$ cat src/rtl/move_sequencer_if.sv
// Bundle between the move sequencer, the command logic feeding it and the stepper drivers.
// The master modport is the sequencer's view; slave is the environment's view.
interface move_sequencer_if #(
   parameter int NUM_MOTORS = 6
);
   // Move requests use valid/ready: a move transfers on a rising edge where
   // move_valid & move_ready are both high; move_* fields are sampled only then.
   logic                  move_valid;
   logic                  move_ready;
   logic [2:0]            move_motor;
   logic                  move_dir;
   logic                  move_half;
   logic                  clear_error;
   logic [NUM_MOTORS-1:0] start;
   logic [7:0]            steps;
   logic [NUM_MOTORS-1:0] dir;
   logic [NUM_MOTORS-1:0] done;
   logic                  busy;
   logic                  error;
   logic [7:0]            moves_done;

   modport master (
      input  move_valid, move_motor, move_dir, move_half, clear_error, done,
      output move_ready, start, steps, dir, busy, error, moves_done
   );

   modport slave (
      output move_valid, move_motor, move_dir, move_half, clear_error, done,
      input  move_ready, start, steps, dir, busy, error, moves_done
   );
endinterface

$ cat src/rtl/move_sequencer.sv
// Queues cube-face moves and issues them one at a time to the stepper drivers,
// waiting for each driver's done and enforcing a settle gap between moves.
module move_sequencer #(
   parameter int NUM_MOTORS     = 6,
   parameter int QUARTER_STEPS  = 50,
   parameter int FIFO_DEPTH     = 4,
   parameter int GAP_CYCLES     = 1000,
   parameter int TIMEOUT_CYCLES = 1 << 24
) (
   input  logic             clock,
   input  logic             reset_n,
   move_sequencer_if.master bus,
   output logic [2:0]       fsm_state
);

   typedef enum logic [2:0] {
      S_IDLE  = 3'd0,
      S_ISSUE = 3'd1,
      S_ARM   = 3'd2,
      S_WAIT  = 3'd3,
      S_GAP   = 3'd4
   } state_t;

   localparam int AW = $clog2(FIFO_DEPTH);
   localparam int TW = $clog2(TIMEOUT_CYCLES + 1);
   localparam int GW = (GAP_CYCLES > 1) ? $clog2(GAP_CYCLES) : 1;

   localparam logic [AW:0]   DEPTH_CNT    = (AW+1)'(FIFO_DEPTH);
   localparam logic [TW-1:0] TIMEOUT_LAST = TW'(TIMEOUT_CYCLES - 1);
   localparam logic [GW-1:0] GAP_LOAD     = GW'(GAP_CYCLES - 1);
   localparam logic [7:0]    STEPS_QUARTER = 8'(QUARTER_STEPS);
   localparam logic [7:0]    STEPS_HALF    = 8'(2 * QUARTER_STEPS);

   state_t state, state_next;

   logic [4:0]            fifo_mem [FIFO_DEPTH];
   logic [AW-1:0]         rd_ptr, wr_ptr;
   logic [AW:0]           count;
   logic                  empty, full, push, pop;

   logic [2:0]            head_motor;
   logic                  head_dir, head_half, head_bad;
   logic [NUM_MOTORS-1:0] head_mask;

   logic [NUM_MOTORS-1:0] cur_mask;
   logic [TW-1:0]         timer;
   logic [GW-1:0]         gap_cnt;
   logic                  done_sel;
   logic                  load_move, complete, err_set;

   logic [7:0]            steps_q;
   logic [NUM_MOTORS-1:0] dir_q;
   logic                  error_q;
   logic [7:0]            moves_done_q;

   assign empty = (count == '0);
   assign full  = (count == DEPTH_CNT);
   assign push  = bus.move_valid & ~full;

   assign {head_motor, head_dir, head_half} = fifo_mem[rd_ptr];
   assign head_bad  = ({1'b0, head_motor} >= 4'(NUM_MOTORS));
   assign head_mask = NUM_MOTORS'(1) << head_motor;

   // Only the selected driver's done counts; others are masked off.
   assign done_sel = |(bus.done & cur_mask);

   always_ff @(posedge clock or negedge reset_n) begin
      if (!reset_n) state <= S_IDLE;
      else          state <= state_next;
   end

   always_comb begin
      state_next = state;
      pop        = 1'b0;
      load_move  = 1'b0;
      complete   = 1'b0;
      err_set    = 1'b0;
      case (state)
         S_IDLE: begin
            if (!empty) begin
               pop = 1'b1;
               if (head_bad) begin
                  err_set = 1'b1;
               end else begin
                  load_move  = 1'b1;
                  state_next = S_ISSUE;
               end
            end
         end
         S_ISSUE: state_next = S_ARM;
         // The driver clears its done on the edge ending ISSUE, so ARM skips one sample.
         S_ARM:   state_next = S_WAIT;
         S_WAIT: begin
            if (done_sel) begin
               complete   = 1'b1;
               state_next = S_GAP;
            end else if (timer == TIMEOUT_LAST) begin
               err_set    = 1'b1;
               state_next = S_GAP;
            end
         end
         S_GAP: begin
            if (gap_cnt == '0) state_next = S_IDLE;
         end
         default: state_next = S_IDLE;
      endcase
   end

   always_ff @(posedge clock) begin
      if (push) fifo_mem[wr_ptr] <= {bus.move_motor, bus.move_dir, bus.move_half};
   end

   always_ff @(posedge clock or negedge reset_n) begin
      if (!reset_n) begin
         rd_ptr <= '0;
         wr_ptr <= '0;
         count  <= '0;
      end else begin
         if (push) wr_ptr <= wr_ptr + 1'b1;
         if (pop)  rd_ptr <= rd_ptr + 1'b1;
         case ({push, pop})
            2'b10:   count <= count + 1'b1;
            2'b01:   count <= count - 1'b1;
            default: count <= count;
         endcase
      end
   end

   always_ff @(posedge clock or negedge reset_n) begin
      if (!reset_n) begin
         cur_mask     <= '0;
         steps_q      <= '0;
         dir_q        <= '0;
         error_q      <= 1'b0;
         moves_done_q <= '0;
         timer        <= '0;
         gap_cnt      <= '0;
      end else begin
         if (load_move) begin
            cur_mask <= head_mask;
            steps_q  <= head_half ? STEPS_HALF : STEPS_QUARTER;
            dir_q    <= (dir_q & ~head_mask) | (head_dir ? head_mask : '0);
         end
         if (err_set)              error_q <= 1'b1;
         else if (bus.clear_error) error_q <= 1'b0;
         if (complete) moves_done_q <= moves_done_q + 8'd1;
         if (state == S_ARM)       timer <= '0;
         else if (state == S_WAIT) timer <= timer + 1'b1;
         // Reloaded every WAIT cycle so GAP always starts from a full count.
         if (state == S_WAIT)                     gap_cnt <= GAP_LOAD;
         else if (state == S_GAP && gap_cnt != '0) gap_cnt <= gap_cnt - 1'b1;
      end
   end

   assign bus.move_ready = ~full;
   assign bus.start      = (state == S_ISSUE) ? cur_mask : '0;
   assign bus.steps      = steps_q;
   assign bus.dir        = dir_q;
   assign bus.busy       = (state != S_IDLE) | ~empty;
   assign bus.error      = error_q;
   assign bus.moves_done = moves_done_q;
   assign fsm_state      = state;

endmodule

$ cat src/flat_wrapper.sv
// flat-port wrapper written by rule: the top's interface ports become plain ports
module move_sequencer_flat 
#(
   parameter int NUM_MOTORS     = 6,
   parameter int QUARTER_STEPS  = 50,
   parameter int FIFO_DEPTH     = 4,
   parameter int GAP_CYCLES     = 1000,
   parameter int TIMEOUT_CYCLES = 1 << 24
)
  (clock, reset_n, fsm_state, bus_move_valid, bus_move_motor, bus_move_dir, bus_move_half, bus_clear_error, bus_done, bus_move_ready, bus_start, bus_steps, bus_dir, bus_busy, bus_error, bus_moves_done);
  move_sequencer_if #(.NUM_MOTORS(NUM_MOTORS)) bus_i ();
  input  logic clock;
  input  logic reset_n;
  output logic [2:0] fsm_state;
  input wire logic [$bits(bus_i.move_valid)-1:0] bus_move_valid;
  input wire logic [$bits(bus_i.move_motor)-1:0] bus_move_motor;
  input wire logic [$bits(bus_i.move_dir)-1:0] bus_move_dir;
  input wire logic [$bits(bus_i.move_half)-1:0] bus_move_half;
  input wire logic [$bits(bus_i.clear_error)-1:0] bus_clear_error;
  input wire logic [$bits(bus_i.done)-1:0] bus_done;
  output wire logic [$bits(bus_i.move_ready)-1:0] bus_move_ready;
  output wire logic [$bits(bus_i.start)-1:0] bus_start;
  output wire logic [$bits(bus_i.steps)-1:0] bus_steps;
  output wire logic [$bits(bus_i.dir)-1:0] bus_dir;
  output wire logic [$bits(bus_i.busy)-1:0] bus_busy;
  output wire logic [$bits(bus_i.error)-1:0] bus_error;
  output wire logic [$bits(bus_i.moves_done)-1:0] bus_moves_done;
  assign bus_i.move_valid = bus_move_valid;
  assign bus_i.move_motor = bus_move_motor;
  assign bus_i.move_dir = bus_move_dir;
  assign bus_i.move_half = bus_move_half;
  assign bus_i.clear_error = bus_clear_error;
  assign bus_i.done = bus_done;
  assign bus_move_ready = bus_i.move_ready;
  assign bus_start = bus_i.start;
  assign bus_steps = bus_i.steps;
  assign bus_dir = bus_i.dir;
  assign bus_busy = bus_i.busy;
  assign bus_error = bus_i.error;
  assign bus_moves_done = bus_i.moves_done;
  move_sequencer #(.NUM_MOTORS(NUM_MOTORS), .QUARTER_STEPS(QUARTER_STEPS), .FIFO_DEPTH(FIFO_DEPTH), .GAP_CYCLES(GAP_CYCLES), .TIMEOUT_CYCLES(TIMEOUT_CYCLES)) u_core (.clock(clock), .reset_n(reset_n), .bus(bus_i), .fsm_state(fsm_state));
endmodule
$ cat config.mk
export PLATFORM = asap7
export DESIGN_NAME = move_sequencer_flat
export DESIGN_NICKNAME = d
export VERILOG_FILES = /design/src/rtl/move_sequencer_if.sv /design/src/rtl/move_sequencer.sv /design/src/flat_wrapper.sv
export SDC_FILE = /design/constraint.sdc
export NUM_CORES = 1
export LEC_CHECK = 0
export BUFFER_PORTS_ARGS = -buffer_cell BUFx2_ASAP7_75t_R
export CAP_MARGIN = 20
export CORE_AREA = 1 1 17.1 13.3
export CORNER = TC
export CTS_CLUSTER_DIAMETER = 50
export CTS_CLUSTER_SIZE = 24
export DETAILED_ROUTE_END_ITERATION = 10
export DIE_AREA = 0 0 18.1 14.3
export MAX_ROUTING_LAYER = M5
export SYNTH_ARGS = -nofsm -noshare
export SYNTH_HDL_FRONTEND = slang
export SYNTH_SLANG_ARGS = --single-unit
export TNS_END_PERCENT = 1
$ cat constraint.sdc
# times in ps, capacitances in fF
create_clock -name clock -period 790 [get_ports clock]
set_input_delay 39.5 -clock clock [delete_from_list [all_inputs] [get_ports clock]]
set_output_delay 39.5 -clock clock [all_outputs]
set_load 0.5 [all_outputs]
==> impl_results.md, run 1 <==
* Status: finished, final reports clean
* Core ar. at approximately 200 um2
* H-tree levels at 3
* Post-synth ARST share at around 78%
* Cell variety after synth at 33
* Worst reg2reg path depth at 5
* Diode count at 0
* Achievable Freq at between 2000 and 3000 MHz
* RSZ-0062 raised after global routing: false
* CTS Sinks at 89
* # port buffers at 45
* Min Tclk post-route at between 300 and 400 ps
* Hold Fails Final Rpt at 0
* Arrival time of the worst setup path at roughly 300 ps
* Mapped Cells at 457
* Share of layout cells above drive strength 1 at 27.18%
* DRC Markers at 0
* PnR worst setup slack at about 450 ps
* Largest net degree at the start of global routing at 70
* Crit path max fanout at 11
* M3 WL at about 540 um
* Total CTS buffers at 9
* Register area share after synthesis at between 40% and 50%
* RD Place Congestion at ~0.57
* Chip height at between 10 and 15 um
* Drt first pass iters at 3
* Hold slack at approximately 12 ps
* Area growth syn-to-layout at 14.63%
* CTS Hold Bufs at 5
* Worst R2R Setup Slack at 447 ps
* Slew @ Worst Pin at 234.6 ps
* Initial DRC Count at ~100
* Site row count at 45
* Final Max Slew Viols at 0
* Hold path start: bus_move_motor[1]
* Pwr Density at around 7000 nW/um2
* Total GRT Usage at between 7 and 8%
* Top_reg_cell synth: DFFASRHQNx1
* Type of the worst setup path: reg -> out
* Hpwl dp at 890.3 um
* Max-cap violations at 0
* Slowest CP cell: DFFASRHQNx1
* DRT Wirelength at roughly 1200 um
* Main area contributors after synthesis: DFFASRHQNx1, DFFHQNx1, XOR2x2, NAND2x1, OR3x1
* Clock Latency Late Sink at approximately 67 ps
* Place WS at around 450 ps
* M4 wire length at about 87 um
* Top Metal Used: M5
* Worst rel slew slack at between 20% and 30%
* Worst-path cell chain: INVx1 -> OR3x1 -> NOR2x1 -> BUFx2
* Worst vdd ir at about 2600 uV
* Yosys top cell by area: DFFASRHQNx1
* Grt total ovfl at 0
* Vias in the first global route at between 4000 and 5000
* M2 wire length at roughly 550 um
* Root buffer cell: BUFx4
* DR WL/cell at around 1.8 um
* Commonest non-fill, non-tap cells in the layout: DFFASRHQNx1, TIEHIx1, BUFx2
* Vias at 4327
* WHS Path Cells at 3
* CTS tree: done
* Max incr delay on CP at 97 ps
* Clock transition at the registers of the reported paths at just under 30 ps
* Tcrit/Tclk final at between 40% and 50%
* Starting Density at ~34%
* PostCTS Resize Cnt at 0
* Post-Syn Area at 66.76 um2
* # setup viols final at 0
* Worst hold path type: in -> reg
* Worst R2R End: u_core.cur_mask[4]
* Die W at 18.10 um
* CP required at 751 ps
* Via density at between 6 and 7
* Mean Syn Cell Area at around 0.15 um2
* Crit start category: flop
* Die Area at around 260 um2
* Setup TNS at 0 ps
* Clock Skew at 5.147 ps
* Setup crit end kind: output pin
* Yosys top cell area share at 39.18%
* Leakage at between 50 and 60 nW
* Antenna Violating Nets Remaining at 0
* Top Ports at between 40 and 50
* CTS Buffer Depth at 2
* Worst Hold Path EP: u_core.fifo_mem[1][3]
* Critical R2R Launch: u_core.rd_ptr[1]
* Setup bufs post-CTS at 0
* First-pass GRT wire length at about 2000 um
* Ys Warns at 1
* FF+latch count, synth at 89
* Nets at ~580
## sequential cells by signal, indices dropped and copies added, names as in the netlist
register               count
u_core.gap_cnt            10
u_core.timer              25
u_core.fsm_state           3
u_core.bus.error           1
u_core.rd_ptr              2
u_core.cur_mask            6
u_core.bus.dir             6
u_core.wr_ptr              2
u_core.bus.steps           3
u_core.count               3
u_core.fifo_mem           20
u_core.bus.moves_done      8
## synth_stat cells, types with 3 or more instances
cell / n
OR3x1: 30
OR2x2: 7
AOI22x1: 3
AO21x1: 28
AND2x2: 22
AND3x1: 26
NAND2x1: 31
AOI21x1: 6
XNOR2x2: 16
AO32x1: 3
OAI21x1: 9
AND4x1: 9
INVx1: 48
NOR2x1: 29
DFFASRHQNx1: 69
BUFx2: 18
AND5x1: 3
OR5x1: 10
XOR2x2: 20
OR4x1: 18
OA211x2: 11
DFFHQNx1: 20
OA21x2: 9
## metal layers
layer  GRT usage, %  vias up
M3            10.45      180
M5            1.663        0
M4            1.844       33
M2            14.88     2412
M1                -     1702
M7                -        -
M6                -        0
## where the power goes
group          switching, mW  internal [mW]
Sequential            0.0444          0.176
Combinational          0.119          0.108
Clock                 0.0486         0.0366
## cell type report
type | instances | area (um2)
timing repair buffer | 51 | 3.732
sequential | 89 | 31.99
inverter | 49 | 2.172
fill | 947 | 118.3
clock buffer | 10 | 1.356
tie | 72 | 3.149
multi-input combinational | 297 | 31.03
clock inverter | 6 | 0.4811
tap | 90 | 2.624
## worst max-delay path: cells and delay by family, from the launching register on
family | cells | cell delay [ps]
flops | 1 | 97
buf+inv | 2 | 56
simple gates | 2 | 82
## how the worst max path moves through the flow
stage / endpoint / depth (start not counted) / from
floorplan: u_core.timer[20] / 5 / u_core.timer[8]
global placement: u_core.cur_mask[5] / 5 / u_core.rd_ptr[1]
detailed placement: u_core.cur_mask[4] / 5 / u_core.rd_ptr[1]
CTS: bus_start[5] / 4 / u_core.fsm_state[1]
global route: bus_start[4] / 4 / u_core.fsm_state[1]
finish: bus_start[5] / 4 / u_core.fsm_state[1]
## metrics by stage
stage / instances / power, mW / cell area [um2] / util (%)
floorplan: 527 / 0.4140 / 69.82 / -
global placement: 643 / 0.4497 / 74.33 / 38.14
detailed placement: 643 / 0.4527 / 74.33 / 38.14
CTS: 664 / 0.5360 / 76.53 / 39.27
global route: 664 / 0.5570 / 76.53 / 39.27
finish: 664 / 0.5326 / 76.53 / 39.27
## kinds of logic (layout without fill, tap and decap cells)
kind of cell,after synthesis,after routing,synth area share [%]
AO/OA/AOI/OAI,71,71,11.31
XOR/XNOR,36,36,8.648
buffers and inverters,69,116,5.482
flip-flops,89,89,47.91
other,2,72,0.1310
AND/OR/NAND/NOR,190,190,26.51
Power figures use the tool's default switching activity.
==> run 2: changes to the inputs <==
==> constraint.sdc (replaced) <==
# times in ps, capacitances in fF
create_clock -name clock -period 350 [get_ports clock]
set_input_delay 17.5 -clock clock [delete_from_list [all_inputs] [get_ports clock]]
set_output_delay 17.5 -clock clock [all_outputs]
set_load 0.5 [all_outputs]
==> run 2 against run 1 <==
  * Final area up 2.2%
  * Clock skew up 0.60 ps
  * Clock power up 93%
  * Via count up 3.7%
  * Critical endpoint is now u_core.timer[21]
  * Highest routed layer unchanged
==> impl_results.md, run 2 (synthesis results as in run 1) <==
* Clock Latency Late Sink at 66 ps (about the same)
* Achievable Freq at between 3000 and 4000 MHz
* Antenna Violating Nets Remaining at 0 (unchanged)
* Multi-input logic area at 31.03 um2 (unchanged)
* Top Usage Layer GRT: M2
* Hpwl dp at 901.8 um (+1.3%)
* Nets at 609 (+4.3%)
* Final core occ at 40.13% (+0.86 points)
* Place WS at 25.59 ps (-424.0 ps)
* Max incr delay on CP at 78 ps (-20 ps)
* CTS Buffer Depth at 2 (unchanged)
* M3 WL at 584 um (+7.4%)
* Worst vdd ir at 5070 uV (+95%)
* M3 GRT Util at 11.11% (+0.67 points)
* CP required at 397 ps (-353 ps)
* Filler Cells Inserted at 962 (+1.6%)
* Grt total ovfl at 0 (unchanged)
* Diode count at 0 (unchanged)
* PnR worst setup slack at 18.23 ps (-427.9 ps)
* Crit path max fanout at 10 (-1)
* Share of layout cells above drive strength 1 at 30.10% (+2.9 points)
* Area growth syn-to-layout at 17.14%
* Slew @ Worst Pin at 133.7 ps (-100.8 ps)
* CP most frequent cell: OR5x1
* Chip height at 14.30 um (unchanged)
* Final Max Slew Viols at 0 (unchanged)
* M2 usage at 14.92% (+0.037 points)
* Worst-path cell chain: OR3x1 -> OR5x1 -> OR5x1 -> XOR2x2 -> AND2x2
* Crit start category: flop
* Vias at 4486 (+3.7%)
* # setup viols final at 0 (unchanged)
* Drt first pass iters at 3 (unchanged)
* M4 wire length at 94 um (+8.0%)
* Via density at 6.520 (about the same)
* Clock Skew at 5.750 ps (+0.6030 ps)
* Type of the worst setup path: reg -> reg
* Worst hold path type: in -> async
* Worst rel slew slack at 58.21% (+32 points)
* Status: finished, final reports clean
* Min Tclk post-route at between 300 and 400 ps
* Max-cap violations at 0 (unchanged)
* Initial DRC Count at 93 (-8.8%)
* Setup TNS at 0 ps (unchanged)
* # port buffers at 45 (unchanged)
* Die W at 18.10 um (unchanged)
* Starting Density at 34.26% (unchanged)
* Die Area at 258.8 um2 (unchanged)
* Slowest CP cell: OR5x1
* Clock transition at the registers of the reported paths at 28 ps (about the same)
* DR WL/cell at 1.789 um (-1.9%)
* M4 usage at 2.271% (+0.43 points)
* Setup crit end kind: flop
* First-pass GRT wire length at 2048 um (+3.5%)
* DRC Markers at 0 (unchanged)
* Site row count at 45 (unchanged)
* Vias in the first global route at 4145 (+3.3%)
* Hold Fails Final Rpt at 0 (unchanged)
* Biggest regs: u_core.timer: 25 flops, u_core.fifo_mem: 20 flops, u_core.gap_cnt: 10 flops
* CTS tree: done
* Top Ports at 49 (unchanged)
* Arrival time of the worst setup path at 379 ps (+74 ps)
* Largest net degree at the start of global routing at 42 (-40%)
* DRT Wirelength at 1231 um (+1.7%)
* Reg with most FFs: u_core.timer
* H-tree levels at 3 (unchanged)
* Max FFs per register at 25 (unchanged)
* PostCTS Resize Cnt at 0 (unchanged)
* Leakage at 55.52 nW (+3.7%)
* Total CTS buffers at 9 (unchanged)
* RSZ-0062 raised after global routing: false
* Total GRT Usage at 7.834% (+0.23 points)
* RD Place Congestion at 0.5796 (+1.8%)
* Root buffer cell: BUFx4
* Pwr Density at 15290 nW/um2 (+120%)
* Core ar. at 194.9 um2 (unchanged)
* M2 wire length at 530 um (-3.6%)
* Tcrit/Tclk final at between 90 and 100%
* Commonest non-fill, non-tap cells in the layout: BUFx2, DFFASRHQNx1, TIEHIx1
* Register area at 31.99 um2 (unchanged)
* CTS Sinks at 89 (unchanged)
==> run 2: cell types whose count changed in the layout (fill, tap and decap cells not counted) <==
cell    delta
BUFx2     +19
INVx4      +1
BUFx10     +1
INVx3      -4
BUFx24     -1
BUFx3      +8
INVx6      -1
BUFx6f     +1
==> run 2: cell type report <==
type	count	area share, %
multi-input cells	297	39.67
clock buffers	13	1.715
repair buffers	76	7.345
inverters	49	2.778
clock inverters	2	0.2051
well taps	90	3.356
flip-flops and latches	89	40.90
tie cells	72	4.027
==> run 2: metrics by stage <==
| step | total power, mW | instance area (um2) | instances | hold slack, ps |
|---|---|---|---|---|
| 2_1_floorplan | 0.9345 | 69.82 | 527 | -3.663 |
| 3_3_place_gp | 1.030 | 75.17 | 652 | 44.51 |
| 3_5_place_dp | 1.038 | 75.17 | 652 | 44.61 |
| 4_1_cts | 1.204 | 77.92 | 684 | 0.1339 |
| 5_1_grt | 1.252 | 78.21 | 688 | 5.414 |
| 6_report | 1.196 | 78.21 | 688 | 11.67 |
==> run 2: power by group <==
part	leakage, nW	switching (mW)	internal [mW]
Clock	1.76	0.0958	0.0692
Sequential	15.9	0.0894	0.397
Combinational	37.9	0.289	0.256
Total	55.5	0.474	0.722
==> run 2: path summary, 6_finish.rpt <==
kind	startpoint	endpoint	slack, ps	cells past startpoint
max in group asynchronous	reset_n	u_core.bus.dir[1]	276	5
hold reg to reg	u_core.bus.steps[5]	u_core.bus.steps[5]	56	1
hold / removal	reset_n	u_core.timer[8]	12	5
min in group clock	bus_clear_error	u_core.bus.error	13	5
setup reg to reg	u_core.timer[1]	u_core.timer[21]	18	5
setup / recovery	u_core.timer[1]	u_core.timer[21]	18	5
==> run 2: what timing repair did <==
item | CTS | global route
hold buffers | 17 | 4
endpoints found under the setup margin | 0 | 0
hold endpoints to repair | 50 | 4
setup buffers | 0 | 0
==> run 2: per-layer routing <==
layer / share of wire, % / up-vias
M7: 0 / -
M6: 0 / 0
M5: 1.9 / 0
M4: 7.6 / 32
M3: 47 / 206
M2: 43 / 2497
M1: - / 1751
==> run 2: worst max-delay path, delay by kind of cell (launching register included) <==
family	cells	cell delay (ps)
xor gates and xnor gates	1	35
DFF	1	76
and+or+nand+nor	4	198
==> run 3: changes to the inputs <==
--- a/config.mk
+++ b/config.mk
@@ -5,14 +5,15 @@
 export SDC_FILE = /design/constraint.sdc
 export NUM_CORES = 1
 export LEC_CHECK = 0
+export ABC_AREA = 1
 export BUFFER_PORTS_ARGS = -buffer_cell BUFx2_ASAP7_75t_R
 export CAP_MARGIN = 20
-export CORE_AREA = 1 1 17.1 13.3
+export CORE_AREA = 1 1 17.9 13.9
 export CORNER = TC
 export CTS_CLUSTER_DIAMETER = 50
 export CTS_CLUSTER_SIZE = 24
 export DETAILED_ROUTE_END_ITERATION = 10
-export DIE_AREA = 0 0 18.1 14.3
+export DIE_AREA = 0 0 18.9 14.9
 export MAX_ROUTING_LAYER = M5
 export SYNTH_ARGS = -nofsm -noshare
 export SYNTH_HDL_FRONTEND = slang
==> run 3 against run 2 <==
  * Clock power rose by 23%
  * Setup slack improved by 6.6 ps
  * Routed wire length rose by 18%
  * First-iteration DRC count rose by 19%
  * Non-clock buffer count fell by 4
  * Clock-buffer cell count fell by 3
  * Die area rose by 8.8%
  * Critical path depth rose by 2
==> impl_results.md, run 3 <==
* Top cells by count, synth: NOR2x1, DFFASRHQNx1, INVx1
* Nets at 690 (+13%)
* # setup viols final at 0 (unchanged)
* Int Power at 795.1 uW (+10%)
* Yosys top cell area share at 35.32% (-3.9 points)
* Post-synthesis xor/xnor area fraction at 3.249% (-5.4 points)
* CTS Buffer Depth at 2 (unchanged)
* DRT Wirelength at 1458 um (+18%)
* Min Tclk post-route at 325.1 ps (-6.631 ps)
* Pwr Density at 16360 nW/um2 (+7.0%)
* Worst R2R End: u_core.bus.moves_done[4]
* FF+latch count, synth at 89 (unchanged)
* Leakage at 59.25 nW (+6.7%)
* M4 wire length at 83 um (-12%)
* Clock Skew at 5.742 ps (-0.008710 ps)
* Die Area at 281.6 um2 (+8.8%)
* Worst Setup SP: u_core.fsm_state[2]
* Root buffer cell: BUFx4
* M3 WL at 674 um (+15%)
* Final Power at 1.407 mW (+18%)
* Main area contributors after synthesis: DFFASRHQNx1, NOR2x1, DFFHQNx1, OAI21x1, NAND2x1
* Cell variety after synth at 38 (+15%)
* Total GRT Usage at 8.569% (+0.74 points)
* Most common cell after layout, fill and taps aside: NOR2x1
* Slew @ Worst Pin at 148.1 ps (+14.38 ps)
* Critical R2R Launch: u_core.fsm_state[2]
* DR WL/cell at 1.884 um (+5.3%)
* Chip height at 14.90 um (+4.2%)
* Starting Density at 34.64% (+0.37 points)
* Clock Power Share at 14.4% (+0.6 points)
* RD Place Congestion at 0.6256 (+7.9%)
* Mapped Cells at 536 (+17%)
* Max FFs per register at 25 (unchanged)
* Post-Syn Area at 74.05 um2 (+11%)
* Register area at 31.99 um2 (unchanged)
* Die W at 18.90 um (+4.4%)
* Main combinational cell family by area after synthesis: simple AND/OR/NAND/NOR gates
* Achievable Freq at 3076 MHz (+2.0%)
* CTS tree: done
* Drt first pass iters at 4 (+1)
* Vias at 5032 (+12%)
* Worst rel slew slack at 53.71% (-4.5 points)
* H-tree levels at 3 (unchanged)
* Antenna Violating Nets Remaining at 0 (unchanged)
* Crit path max fanout at 12 (+2)
* Count leader, synth: NOR2x1
* Setup crit end kind: flop
* Top_reg_cell synth: DFFASRHQNx1
* First-pass GRT wire length at 2387 um (+17%)
* Final Max Slew Viols at 0 (unchanged)
* Net Sw Frac at 43.49% (+3.9 points)
* Clock Latency Late Sink at 67 ps (about the same)
* Clock transition at the registers of the reported paths at 31 ps (+3 ps)
* Sw power at 612.0 uW (+29%)
* DRC Markers at 0 (unchanged)
* Initial DRC Count at 111 (+19%)
* Reg with most FFs: u_core.timer
* Grt total ovfl at 0 (unchanged)
* Status: finished, final reports clean
* Multi-input logic area at 37.34 um2 (+20%)
* Via density at 6.501 (-0.29%)
* Crit start category: flop
* Tcrit/Tclk final at 92.90% (-1.9 points)
* Register area share after synthesis at 43.20% (-4.7 points)
* Hpwl dp at 1143 um (+27%)
* Hold Fails Final Rpt at 0 (unchanged)
* Diode count at 0 (unchanged)
* Share of layout cells above drive strength 1 at 23.38% (-6.7 points)
* Worst hold path type: in -> reg
* Fraction of the mapped netlist area in simple logic gates at 27.01% (+0.50 points)
* Mean Syn Cell Area at 0.1382 um2 (-5.4%)
* Worst reg2reg path depth at 7 (+2)
* PostCTS Resize Cnt at 0 (unchanged)
* Type of the worst setup path: reg -> reg
* Area growth syn-to-layout at 16.14%
* Max-cap violations at 0 (unchanged)
* Filler Cells Inserted at 1062 (+10%)
* Core ar. at 213.8 um2 (+9.7%)
* Total CTS buffers at 9 (unchanged)
* RSZ-0062 raised after global routing: false
* Post-synth ARST share at 77.53% (unchanged)
* Post-synthesis compound-gate area fraction at 20.16% (+8.8 points)
* Critical Path Sink: u_core.bus.moves_done[4]
* Worst vdd ir at 3960 uV (-22%)
* Adder-Cell Fraction of Synth Area at 0% (unchanged)
* CTS Sinks at 89 (unchanged)
* Worst R2R Setup Slack at 25 ps (+7 ps)
* Vias in the first global route at 4680 (+13%)
* # port buffers at 45 (unchanged)
* CP required at 401 ps (+4 ps)
* Site row count at 47 (+4.4%)
* Part of the power in registers at 35.9% (-4.7 points)
* Yosys top cell by area: DFFASRHQNx1
* Largest net degree at the start of global routing at 37 (-12%)
* Arrival time of the worst setup path at 377 ps (-2 ps)
* Top Ports at 49 (unchanged)
* Commonest non-fill, non-tap cells in the layout: NOR2x1, INVx1, DFFASRHQNx1, TIEHIx1, BUFx2
* Logic pwr share at 49.7% (+4.1 points)
* M2 wire length at 658 um (+24%)
* Setup TNS at 0 ps (unchanged)
* Biggest regs: u_core.timer: 25 flops, u_core.fifo_mem: 20 flops, u_core.gap_cnt: 10 flops
* Ys Warns at 1 (unchanged)
[run 3: kinds of logic (layout without fill, tap and decap cells)]
kind of cell,Yosys count,count (layout)
AND/OR/NAND/NOR,208,208
other,2,72
XOR/XNOR,15,15
buffers and inverters,87,161
flip-flops,89,89
AO/OA/AOI/OAI,135,135
[run 3: stage by stage]
step	setup WS [ps]	instance area (um2)	std cells	util [%]	hold WS, ps
2_1_floorplan	64.76	77.11	606	-	-3.663
3_3_place_gp	36.54	82.74	740	38.70	46.24
3_5_place_dp	28.56	82.74	740	38.70	47.11
4_1_cts	27.56	86.01	774	40.23	2.714
5_1_grt	14.36	86.01	774	40.23	1.550
6_report	24.86	86.01	774	40.23	6.240
[run 3: cell type report]
class | count | share of cell area (%)
multi-input cells | 358 | 43.41
flip-flops and latches | 89 | 37.19
well taps | 94 | 3.187
clock buffers | 10 | 1.577
inverters | 73 | 3.950
clock inverters | 6 | 0.6950
tie cells | 72 | 3.662
repair buffers | 72 | 6.323
[run 3: power groups by stage]
| stage | Clock, mW | Sequential (mW) | Combinational, mW |
|---|---|---|---|
| after detailed placement | 0 | 0.516 | 0.700 |
| after global routing | 0.216 | 0.513 | 0.740 |
| final | 0.203 | 0.505 | 0.699 |
| after global placement | 0 | 0.516 | 0.692 |
| after CTS | 0.207 | 0.506 | 0.705 |
| after floorplan | 0 | 0.499 | 0.593 |
[run 3: worst min path at each step]
| stage | startpoint | to | slack, ps | depth (start not counted) |
|---|---|---|---|---|
| 2_1_floorplan | reset_n | u_core.bus.dir[0] | -4 | 0 |
| 3_3_place_gp | bus_move_motor[0] | u_core.fifo_mem[0][2] | 46 | 2 |
| 3_5_place_dp | bus_move_motor[0] | u_core.fifo_mem[2][2] | 47 | 2 |
| 4_1_cts | bus_done[5] | u_core.bus.error | 3 | 4 |
| 5_1_grt | bus_move_motor[1] | u_core.fifo_mem[0][3] | 2 | 4 |
| 6_report | bus_move_motor[0] | u_core.fifo_mem[0][2] | 6 | 4 |
[run 3: routing by layer]
| layer | GRT usage (%) | part of all wire [%] |
|---|---|---|
| M7 | - | 0 |
| M4 | 1.754 | 5.7 |
| M3 | 12.25 | 46 |
| M2 | 16.31 | 45 |
| M6 | - | 0 |
| M5 | 1.902 | 2.9 |
[run 3: critical path, stage by stage, from the launching register on]
cell	delay, ps
DFFASRHQNx1	96
NAND2x2	56
NOR2x2	37
INVx8	19
NOR2x2	27
NAND2x2	22
NOR2x1	13
XOR2x2	35
[run 3: repair_timing]
action,in CTS,in global routing
setup buffers,0,0
setup endpoints to repair,0,0
hold endpoints to repair,55,0
hold buffers,18,0
